$ cat config.mk
export PLATFORM = ihp-sg13g2
export DESIGN_NAME = uart_tx_fifo
export DESIGN_NICKNAME = d
export VERILOG_FILES = /design/src/rtl/uart_tx_fifo.sv
export SDC_FILE = /design/constraint.sdc
export NUM_CORES = 1
export LEC_CHECK = 0
export BUFFER_PORTS_ARGS = -buffer_cell sg13g2_buf_4
export CAP_MARGIN = 20
export CORE_ASPECT_RATIO = 1.75
export CORE_MARGIN = 17
export CORE_UTILIZATION = 40
export DETAILED_ROUTE_END_ITERATION = 6
export SYNTH_ARGS = -nofsm -noshare
export SYNTH_HDL_FRONTEND = slang
export SYNTH_SLANG_ARGS = --single-unit
$ cat constraint.sdc
create_clock -name clk -period 2 [get_ports clk]
set_clock_uncertainty 0.2 [all_clocks]
set_input_delay 0.4 -clock clk [delete_from_list [all_inputs] [get_ports clk]]
set_output_delay 0.4 -clock clk [all_outputs]
set_load 0.05 [all_outputs]
$ cat src/rtl/uart_tx_fifo.sv
// Buffered UART transmitter: DEPTH-entry byte FIFO feeding an 8N-STOP_BITS
// serializer that sends LSB first at clk/DIV baud, frames back-to-back.
module uart_tx_fifo #(
   parameter int DIV       = 208,
   parameter int DEPTH     = 16,
   parameter int STOP_BITS = 2
) (
   input  logic                     clk,
   input  logic                     rst,
   input  logic [7:0]               wr_data,
   input  logic                     wr_en,
   output logic                     full,
   output logic [$clog2(DEPTH):0]   level,
   output logic                     overflow,
   output logic                     busy,
   output logic                     txd
);

   localparam int AW = $clog2(DEPTH);

   typedef enum logic [1:0] {IDLE, START, DATA, STOP} state_e;

   logic [7:0]    mem_q [DEPTH];
   logic [AW-1:0] wr_ptr_q, rd_ptr_q;
   logic [AW:0]   level_q, level_d;
   logic          overflow_q;

   state_e        state_q;
   logic [11:0]   baud_q;
   logic [2:0]    bit_q;
   logic          stop_q;
   logic [7:0]    shift_q;
   logic          txd_q;

   logic push, pop, baud_end, frame_end;

   // DEPTH is a power of two, so the MSB of level alone means level == DEPTH.
   assign full      = level_q[AW];
   assign push      = wr_en && !full;
   assign baud_end  = (baud_q == 12'(DIV - 1));
   assign frame_end = (state_q == STOP) && baud_end && ((STOP_BITS == 1) || stop_q);
   assign pop       = (level_q != '0) && ((state_q == IDLE) || frame_end);

   // NOTE: a default assignment first keeps this block purely combinational (no latch).
   always_comb begin
      level_d = level_q;
      if (push && !pop)
         level_d = level_q + (AW+1)'(1);
      else if (pop && !push)
         level_d = level_q - (AW+1)'(1);
   end

   // NOTE: storage has no reset; the pointers alone define which entries are valid.
   always_ff @(posedge clk) begin
      if (!rst && push)
         mem_q[wr_ptr_q] <= wr_data;
   end

   // NOTE: non-blocking assignments so every register updates from pre-edge values.
   always_ff @(posedge clk) begin
      if (rst) begin
         wr_ptr_q   <= '0;
         rd_ptr_q   <= '0;
         level_q    <= '0;
         overflow_q <= 1'b0;
      end else begin
         if (push)
            wr_ptr_q <= wr_ptr_q + AW'(1);
         if (pop)
            rd_ptr_q <= rd_ptr_q + AW'(1);
         level_q <= level_d;
         if (wr_en && full)
            overflow_q <= 1'b1;
      end
   end

   always_ff @(posedge clk) begin
      if (rst) begin
         state_q <= IDLE;
         baud_q  <= '0;
         bit_q   <= '0;
         stop_q  <= 1'b0;
         shift_q <= '0;
         txd_q   <= 1'b1;
      end else begin
         case (state_q)
            IDLE: begin
               txd_q <= 1'b1;
               if (pop) begin
                  shift_q <= mem_q[rd_ptr_q];
                  baud_q  <= '0;
                  state_q <= START;
                  txd_q   <= 1'b0;
               end
            end
            START: begin
               if (baud_end) begin
                  baud_q  <= '0;
                  bit_q   <= '0;
                  state_q <= DATA;
                  txd_q   <= shift_q[0];
               end else begin
                  baud_q <= baud_q + 12'd1;
               end
            end
            DATA: begin
               if (baud_end) begin
                  baud_q <= '0;
                  if (bit_q == 3'd7) begin
                     stop_q  <= 1'b0;
                     state_q <= STOP;
                     txd_q   <= 1'b1;
                  end else begin
                     bit_q   <= bit_q + 3'd1;
                     shift_q <= shift_q >> 1;
                     txd_q   <= shift_q[1];
                  end
               end else begin
                  baud_q <= baud_q + 12'd1;
               end
            end
            STOP: begin
               if (baud_end) begin
                  baud_q <= '0;
                  if (frame_end) begin
                     // Chain straight into the next start bit when data is waiting.
                     if (pop) begin
                        shift_q <= mem_q[rd_ptr_q];
                        state_q <= START;
                        txd_q   <= 1'b0;
                     end else begin
                        state_q <= IDLE;
                     end
                  end else begin
                     stop_q <= 1'b1;
                  end
               end else begin
                  baud_q <= baud_q + 12'd1;
               end
            end
            default: state_q <= IDLE;
         endcase
      end
   end

   assign level    = level_q;
   assign overflow = overflow_q;
   assign busy     = (state_q != IDLE) || (level_q != '0);
   assign txd      = txd_q;

endmodule

==> metrics, run 1 <==
outcome complete, but fails checks; violated checks max-fanout violations; max-fanout violation count 1; type of the most critical hold path in2reg; setup_tns 0 ns; register bit total from synthesis 173; crit start category register; Filler Cells Inserted 2072; Mean Syn Cell Area 22.66 um^2; FF-to-FF path depth 7; crit-path max FO 7; Final Util 0.4947; clock transition at the registers of the reported paths 0.03 ns; simple-gate share of the synthesized area 0.08992; I/O Pins 20; hold depth 2; Initial DRC Count 253; WS Path Type reg2out; min Tclk post-route 1.851 ns; Clock Power Share 0.330; Nets 943; Max-Slew Margin vs Limit 0.8519; top-area cell type share of the netlist area 0.5541; logic gate share of total power 0.166; post-synthesis compound-gate area fraction 0.05313; Post-Syn Instances 675; Post-Synthesis Cell Area 0.01530 mm^2; core area 0.03732 mm^2; row count 67; fin area 0.01846 mm^2; Detail Placement HPWL 18630 um; Int Pwr 0.008474 W; maxcap violations 0; Slew Viols, Final 0; total CTS buffers 49; NetSw 0.002204 W; FMAX 540.2 MHz; final non-filler cell total 943; crit path DAT 1.25 ns; Area Overhead vs Synth 20.70%; CP Data Required Time 1.40 ns; post-route ant nets 0; Power Density 578.4 mW/mm^2; largest net degree at the start of global routing 17; share of the yosys chip area belonging to registers 0.5541; CTS Sinks 173; mux contribution to synthesized area 0.2447; XOR/XNOR Fraction of Synth Area 0.01234; Primary FF master, synth dfrbpq_1; largest cells by area after synthesis dfrbpq_1 (55%), mux2_1 (16%), mux4_1 (8.2%); Lkg Pwr 1289 nW; Net Sw Frac 0.2064; num tapcells 0; yosys synthesis warning count 1; DR pass1 iterations 4; CTS root buffer buf_8; Setup violations, final 0; routed length per placed instance 26.33 um; initial antenna violation count 0; die height 292.7 um; DRC viols 0; hold violation count in the final report 0; Cell variety after synth 35; Fin Hold WS 0.02232 ns; Longest Clk Path Bufs 3; dpl cells 877; largest family of logic cells by synthesized area multiplexers; Routability Congestion 0.4525; vias per cell 5.773; Setup crit end kind output port; Yosys top cell by area dfrbpq_1; final worst-path cycle share 0.9256; Post-DP Area 0.01684 mm^2; area of the multi-input gates 0.006122 mm^2; Die Span X 181.8 um; global-route wire length before repair 39180 um; Antenna Cells 0; CTS tree done; Clock H-tree levels 5; Total GRT Usage 0.06488; initial cell density of the core 0.4098; die area 0.05322 mm^2; sequential fraction of design power 0.504; Slew @ Worst Pin 0.3713 ns; ratio of cells with drive above 1 in the final layout 0.1029; worst skew pair latency 0.37 ns; GRT overflow 0; number of global-route vias before repair 5744; vias 5444; Total Routed Length 24830 um; unrepaired setup endpoints after global routing false; VDD IR-drop max 0.005663 V; Sequential Area 0.008477 mm^2; PortBufs 19
## layout make-up
type	count	share of cell area
clock buffer	49	0.08147
sequential	173	0.4592
multi-input combinational	423	0.3316
clock inverter	13	0.003833
inverter	8	0.002654
tie	173	0.06801
timing repair buffer	104	0.05327
## sequential cells by signal, indices dropped and copies added, names as in the netlist, named ones only
signal    count
baud_q       12
bit_q         3
level         5
mem_q       128
overflow      1
rd_ptr_q      4
shift_q       8
state_q       2
stop_q        1
txd           1
wr_ptr_q      4
## power by group through the flow
| stage | Combinational [W] | Clock, W | Sequential [W] |
|---|---|---|---|
| floorplan | 0.00141 | 0 | 0.00539 |
| global placement | 0.00172 | 0 | 0.00542 |
| detailed placement | 0.00173 | 0 | 0.00542 |
| CTS | 0.00176 | 0.00357 | 0.00538 |
| global route | 0.00194 | 0.00373 | 0.00541 |
| finish | 0.00177 | 0.00353 | 0.00538 |
## synthesized netlist by cell type, types with 3 or more instances
library cell and number:
a21oi_1 44, buf_4 6, mux2_1 137, nand2b_1 9
o21ai_1 38, and3_1 3, or4_1 3, xnor2_1 5
mux4_1 33, nand2_1 24, nor4_1 3, buf_1 28
dfrbpq_1 173, nand4_1 7, a22oi_1 5, nand3b_1 7
nor2b_1 13, xor2_1 8, buf_2 34, nand3_1 14
nor2_1 46, and4_1 4, and2_1 10, inv_1 6
## cell families (layout without fill, tap and decap cells)
family,count (synthesis),in the layout
compound gates,88,88
xor+xnor,13,13
buf+inv,78,174
flops,173,173
mux,170,170
other cells,1,173
simple gates,152,152
## cell usage in the layout, fill, tap and decap left out, types with 4 or more instances in the layout
master    count
buf_8        35
o21ai_1      38
nand2_1      24
a21oi_1      44
a22oi_1       5
inv_1        18
nand3b_1      7
buf_16       16
nor2b_1      13
buf_4        22
mux4_1       33
nand4_1       7
dfrbpq_1    172
buf_1        64
nand2b_1      9
xnor2_1       5
buf_2        15
and4_1        4
mux2_1      137
nor2_1       46
xor2_1        8
nand3_1      14
tiehi       173
and2_1       10
## metal layers
metal   vias up  routed length [um]  GRT usage
Metal2     2444               15100     0.1851
Metal3       74                9415    0.08631
Metal5        -                   0          0
Metal1     2926                   -          -
Metal4        0                 318          0
## path summary, 6_finish.rpt
check / from / to / slack [ns]
setup / recovery: level[0] / busy / 0.15
hold / removal: wr_data[6] / mem_q[1][6] / 0.02
setup reg to reg: baud_q[9] / shift_q[1] / 0.20
hold reg to reg: overflow / overflow / 0.08
## critical path: stages, from the launching register on
cell and delay [ns]:
dfrbpq_2 0.21, or4_1 0.24, or2_2 0.15, nor2_1 0.10, inv_2 0.07, buf_4 0.11
## what timing repair did
| item | in CTS | in global routing |
|---|---|---|
| pin swaps | 1 | 1 |
| setup buffers | 1 | 2 |
| hold buffers | 1 | 0 |
| endpoints found under the hold margin | 1 | 0 |
| endpoints found under the setup margin | 1 | 1 |
| resized for setup | 1 | 2 |
## through the flow
step	setup slack (ns)	power, W
detailed placement	0.2000	0.007157
CTS	0.03540	0.01072
finish	0.1488	0.01068
global placement	0.2202	0.007136
global route	0.01426	0.01108
floorplan	0.3164	0.006800
Power figures use the tool's default switching activity.
==> run 2, diff against run 1 <==
--- a/config.mk
+++ b/config.mk
@@ -10,6 +10,7 @@
 export CORE_ASPECT_RATIO = 1.75
 export CORE_MARGIN = 17
 export CORE_UTILIZATION = 40
+export CTS_BUF_LIST = sg13g2_buf_8
 export DETAILED_ROUTE_END_ITERATION = 6
 export SYNTH_ARGS = -nofsm -noshare
 export SYNTH_HDL_FRONTEND = slang
==> run 2 against run 1 <==
The flow still finishes with violations (max-fanout violations). Fmax rose by 0.68%. Critical path depth did not move. Cell count fell by 0.21%. Flip-flop and latch count did not move. Clock-buffer cell count did not move. Via count rose by 0.44%.
==> metrics, run 2 (synthesized netlist as in run 1, its figures left out) <==
placement-stage worst setup slack 0.2000 ns; global-route wire length before repair 39240 um; Biggest register mem_q; routed wl Metal3 9368 um; post-route ant nets 0; num tapcells 0; crit path DAT 1.24 ns; fin area 0.01809 mm^2; Routability Congestion 0.4525; PortBufs 19; crit start category register; Longest Clk Path Bufs 3; CP Data Required Time 1.40 ns; Final Util 0.4847; Total GRT Usage 0.06499; Antenna Cells 0; Setup violations, final 0; crit-path max FO 7; Largest regs mem_q (128), baud_q (12), shift_q (8); maxcap violations 0; total CTS buffers 49; vias 5468; Setup crit end kind output port; initial antenna violation count 0; row count 67; Slew Viols, Final 0; Max-Slew Margin vs Limit 0.8491; outcome complete, but fails checks; worst skew pair latency 0.30 ns; GRT overflow 0; setup_tns 0 ns; type of the most critical hold path in2reg; Metal4 routed WL 514 um; largest net degree at the start of global routing 17; Nets 941; max FFs per register 128; Post-CTS Hold Buffers 0; Area Overhead vs Synth 18.26%; CTS Sinks 173; crit path cell chain or4_1 > or2_2 > nor2_1 > inv_2 > buf_4; core area 0.03732 mm^2; Clock H-tree levels 5; FMAX 543.9 MHz; Total Routed Length 24840 um; unrepaired setup endpoints after global routing false; DR pass1 iterations 4; CP max stage delay 0.26 ns; Lkg Pwr 1299 nW; die area 0.05322 mm^2; initial cell density of the core 0.4098; die height 292.7 um; final worst-path cycle share 0.9194; hold violation count in the final report 0; Detail Placement HPWL 18630 um; Setup WS post-layout 0.1613 ns; vias per cell 5.811; number of global-route vias before repair 5756; CTS root buffer buf_8; min Tclk post-route 1.839 ns; WS Path Type reg2out; Power Density 552.3 mW/mm^2; total power 0.009990 W; I/O Pins 20; Initial DRC Count 228; max-fanout violation count 1; violated checks max-fanout violations; DRC viols 0; Filler Cells Inserted 2108; Slew @ Worst Pin 0.3785 ns; Worst path slowest cell or4_1; routed length per placed instance 26.39 um; clock transition at the registers of the reported paths 0.03 ns; ratio of cells with drive above 1 in the final layout 0.1020; CTS tree done; Post-DP Area 0.01684 mm^2; WL Metal2 14940 um; VDD IR-drop max 0.004077 V; Die Span X 181.8 um; most frequent cells in the layout dfrbpq_1 (173), tiehi (173), mux2_1 (137)
## run 2: timing repair
action,4_1_cts,5_1_grt
gates resized for setup,0,2
setup buffers,0,2
setup endpoints to repair,0,1
## run 2: final timing paths
path	slack (ns)	to	startpoint	cells past startpoint
worst min register to register	0.08	overflow	overflow	2
worst min-delay path	0.08	wr_ptr_q[3]	rst	2
worst max-delay path	0.16	busy	level[0]	5
worst max register to register	0.20	shift_q[1]	baud_q[9]	7
## run 2: critical path: cells and delay by family, from the launching register on
family	cells	cell delay, ns
buffers and inverters	2	0.18
DFF	1	0.23
and+or+nand+nor	3	0.52
## run 2: cell type report
cell class | count | area [um^2] | area share
clock inverter | 13 | 70.76 | 0.003912
multi-input combinational | 423 | 6122 | 0.3384
tie | 173 | 1256 | 0.06942
clock buffer | 49 | 1156 | 0.06390
sequential | 173 | 8475 | 0.4686
timing repair buffer | 102 | 959.8 | 0.05306
inverter | 8 | 48.99 | 0.002708
## run 2: power by group
group | internal (W) | switching [W]
logic | 0.000885 | 0.000872
clock network | 0.00181 | 0.00104
registers | 0.00519 | 0.000187
## run 2: metal layers
| metal | track usage | part of all wire | up-vias |
|---|---|---|---|
| Metal5 | 0 | 0.00052 | - |
| Metal4 | 0 | 0.021 | 6 |
| Metal3 | 0.08696 | 0.38 | 87 |
| Metal2 | 0.1848 | 0.60 | 2453 |
| Metal1 | - | - | 2922 |
## run 2: through the flow
step / hold slack (ns) / std cells
floorplan: 0.06994 / 847
global placement: 0.07687 / 877
detailed placement: 0.07680 / 877
CTS: 0.05488 / 939
global route: 0.04279 / 941
finish: 0.07644 / 941
==> run 3, diff against run 2 <==
--- a/config.mk
+++ b/config.mk
@@ -12,6 +12,7 @@
 export CORE_UTILIZATION = 40
 export CTS_BUF_LIST = sg13g2_buf_8
 export DETAILED_ROUTE_END_ITERATION = 6
+export PLACE_DENSITY_LB_ADDON = 0.08
 export SYNTH_ARGS = -nofsm -noshare
 export SYNTH_HDL_FRONTEND = slang
 export SYNTH_SLANG_ARGS = --single-unit
==> run 3 against run 2 <==
The flow still finishes with violations (max-fanout violations). Largest cell class unchanged. First-iteration DRC count up 14%. Combinational power up 4%. Global-route usage up 0.60 points. Die area unchanged.
==> metrics, run 3 (synthesized netlist as in run 1, its figures left out) <==
Setup violations, final 0; DR pass1 iterations 4; Max-Slew Margin vs Limit 0.8757; initial antenna violation count 0; I/O Pins 20; final worst-path cycle share 0.9183; Largest regs mem_q (128), baud_q (12), shift_q (8); Fin Hold WS 0.06078 ns; CP Data Required Time 1.40 ns; Worst path slowest cell or4_1; row count 67; dpl cells 883; Slew @ Worst Pin 0.3118 ns; Filler Cells Inserted 2112; most common cell after layout, fill and taps aside tiehi; type of the most critical hold path in2reg; Metal4 routed WL 494 um; routed length per placed instance 28.51 um; FF-to-FF path depth 7; violated checks max-fanout violations; Area Overhead vs Synth 18.42%; crit-path max FO 7; largest net degree at the start of global routing 17; post-route ant nets 0; initial cell density of the core 0.4098; vias per cell 5.913; number of global-route vias before repair 5962; Power Density 555.3 mW/mm^2; global-route wire length before repair 42190 um; Die Span X 181.8 um; crit start category register; DRC viols 0; Detail Placement HPWL 20290 um; Lkg Pwr 1294 nW; GRT overflow 0; Slew Viols, Final 0; start point of the worst hold path rst; die area 0.05322 mm^2; Setup crit end kind output port; clock transition at the registers of the reported paths 0.03 ns; setup_tns 0 ns; Total GRT Usage 0.07103; outcome complete, but fails checks; most frequent cells in the layout tiehi (173), dfrbpq_1 (171), mux2_1 (137); hold violation count in the final report 0; ratio of cells with drive above 1 in the final layout 0.09715; crit path launch level[0]; CTS Sinks 173; RR Startpoint baud_q[9]; worst skew pair latency 0.31 ns; Initial DRC Count 259; total CTS buffers 49; max-fanout violation count 1; Total Routed Length 27000 um; PortBufs 19; Final Util 0.4853; CTS tree done; min Tclk post-route 1.837 ns; Routability Congestion 0.4614; WL Metal2 16180 um; Biggest register mem_q; FMAX 544.5 MHz; vias 5600; crit path DAT 1.24 ns; Clock H-tree levels 5; hold depth 2; final non-filler cell total 947; Nets 947; crit path cell chain or4_1 > or2_2 > nor2_1 > inv_1 > buf_4; max FFs per register 128; maxcap violations 0; CP max stage delay 0.25 ns; unrepaired setup endpoints after global routing false; VDD IR-drop max 0.005294 V; die height 292.7 um; core area 0.03732 mm^2; routed wl Metal3 10320 um; num tapcells 0; CTS root buffer buf_8; WS Path Type reg2out; Longest Clk Path Bufs 3; Antenna Cells 0; total power 0.01006 W
-- run 3: cell types whose count changed in the layout (fill, tap and decap cells not counted) --
cell,before,now
buf_1,63,74
buf_2,15,12
buf_4,22,20
dfrbpq_1,173,171
dfrbpq_2,0,2
inv_1,18,19
inv_2,3,2
-- run 3: path summary, 6_finish.rpt --
path	end	slack (ns)
worst max-delay path	busy	0.16
worst min-delay path	wr_ptr_q[3]	0.06
worst max register to register	shift_q[1]	0.19
worst min register to register	overflow	0.10
-- run 3: per-layer routing --
layer	vias up	global-route usage	part of all wire
Metal1	2942	-	-
Metal2	2545	0.1990	0.60
Metal3	113	0.09729	0.38
Metal4	0	0	0.018
Metal5	-	0	0
-- run 3: final cells by class --
cell class	instances	area, um^2	area share
Timing Repair Buffer	108	983.4	0.05429
Multi-Input combinational cell	423	6122	0.3380
Clock buffer	49	1156	0.06381
Inverter	8	47.17	0.002604
Clock inverter	13	70.76	0.003907
Sequential cell	173	8479	0.4681
Tie cell	173	1256	0.06932
-- run 3: metrics by stage --
stage	setup slack, ns	instance area, um^2
floorplan	0.3164	16540
global placement	0.1775	16870
detailed placement	0.1681	16870
CTS	0.02345	18100
global route	0.03314	18110
finish	0.1633	18110
-- run 3: worst max-delay path, delay by kind of cell, from the launching register on --
family | cells | cell delay, ns
simple gates | 3 | 0.51
flops | 1 | 0.22
buf+inv | 2 | 0.20
-- run 3: power breakdown --
part           total [W]  internal (W)  switching [W]
combinational    0.00183      0.000897       0.000933
clock            0.00285       0.00181        0.00104
sequential       0.00538       0.00519       0.000183
total             0.0101       0.00790        0.00216
-- run 3: repair_timing --
item	in CTS	in global routing
gates resized for setup	1	2
setup endpoints to repair	1	1
hold buffers	0	0
setup buffers	0	2
pin swaps	0	1
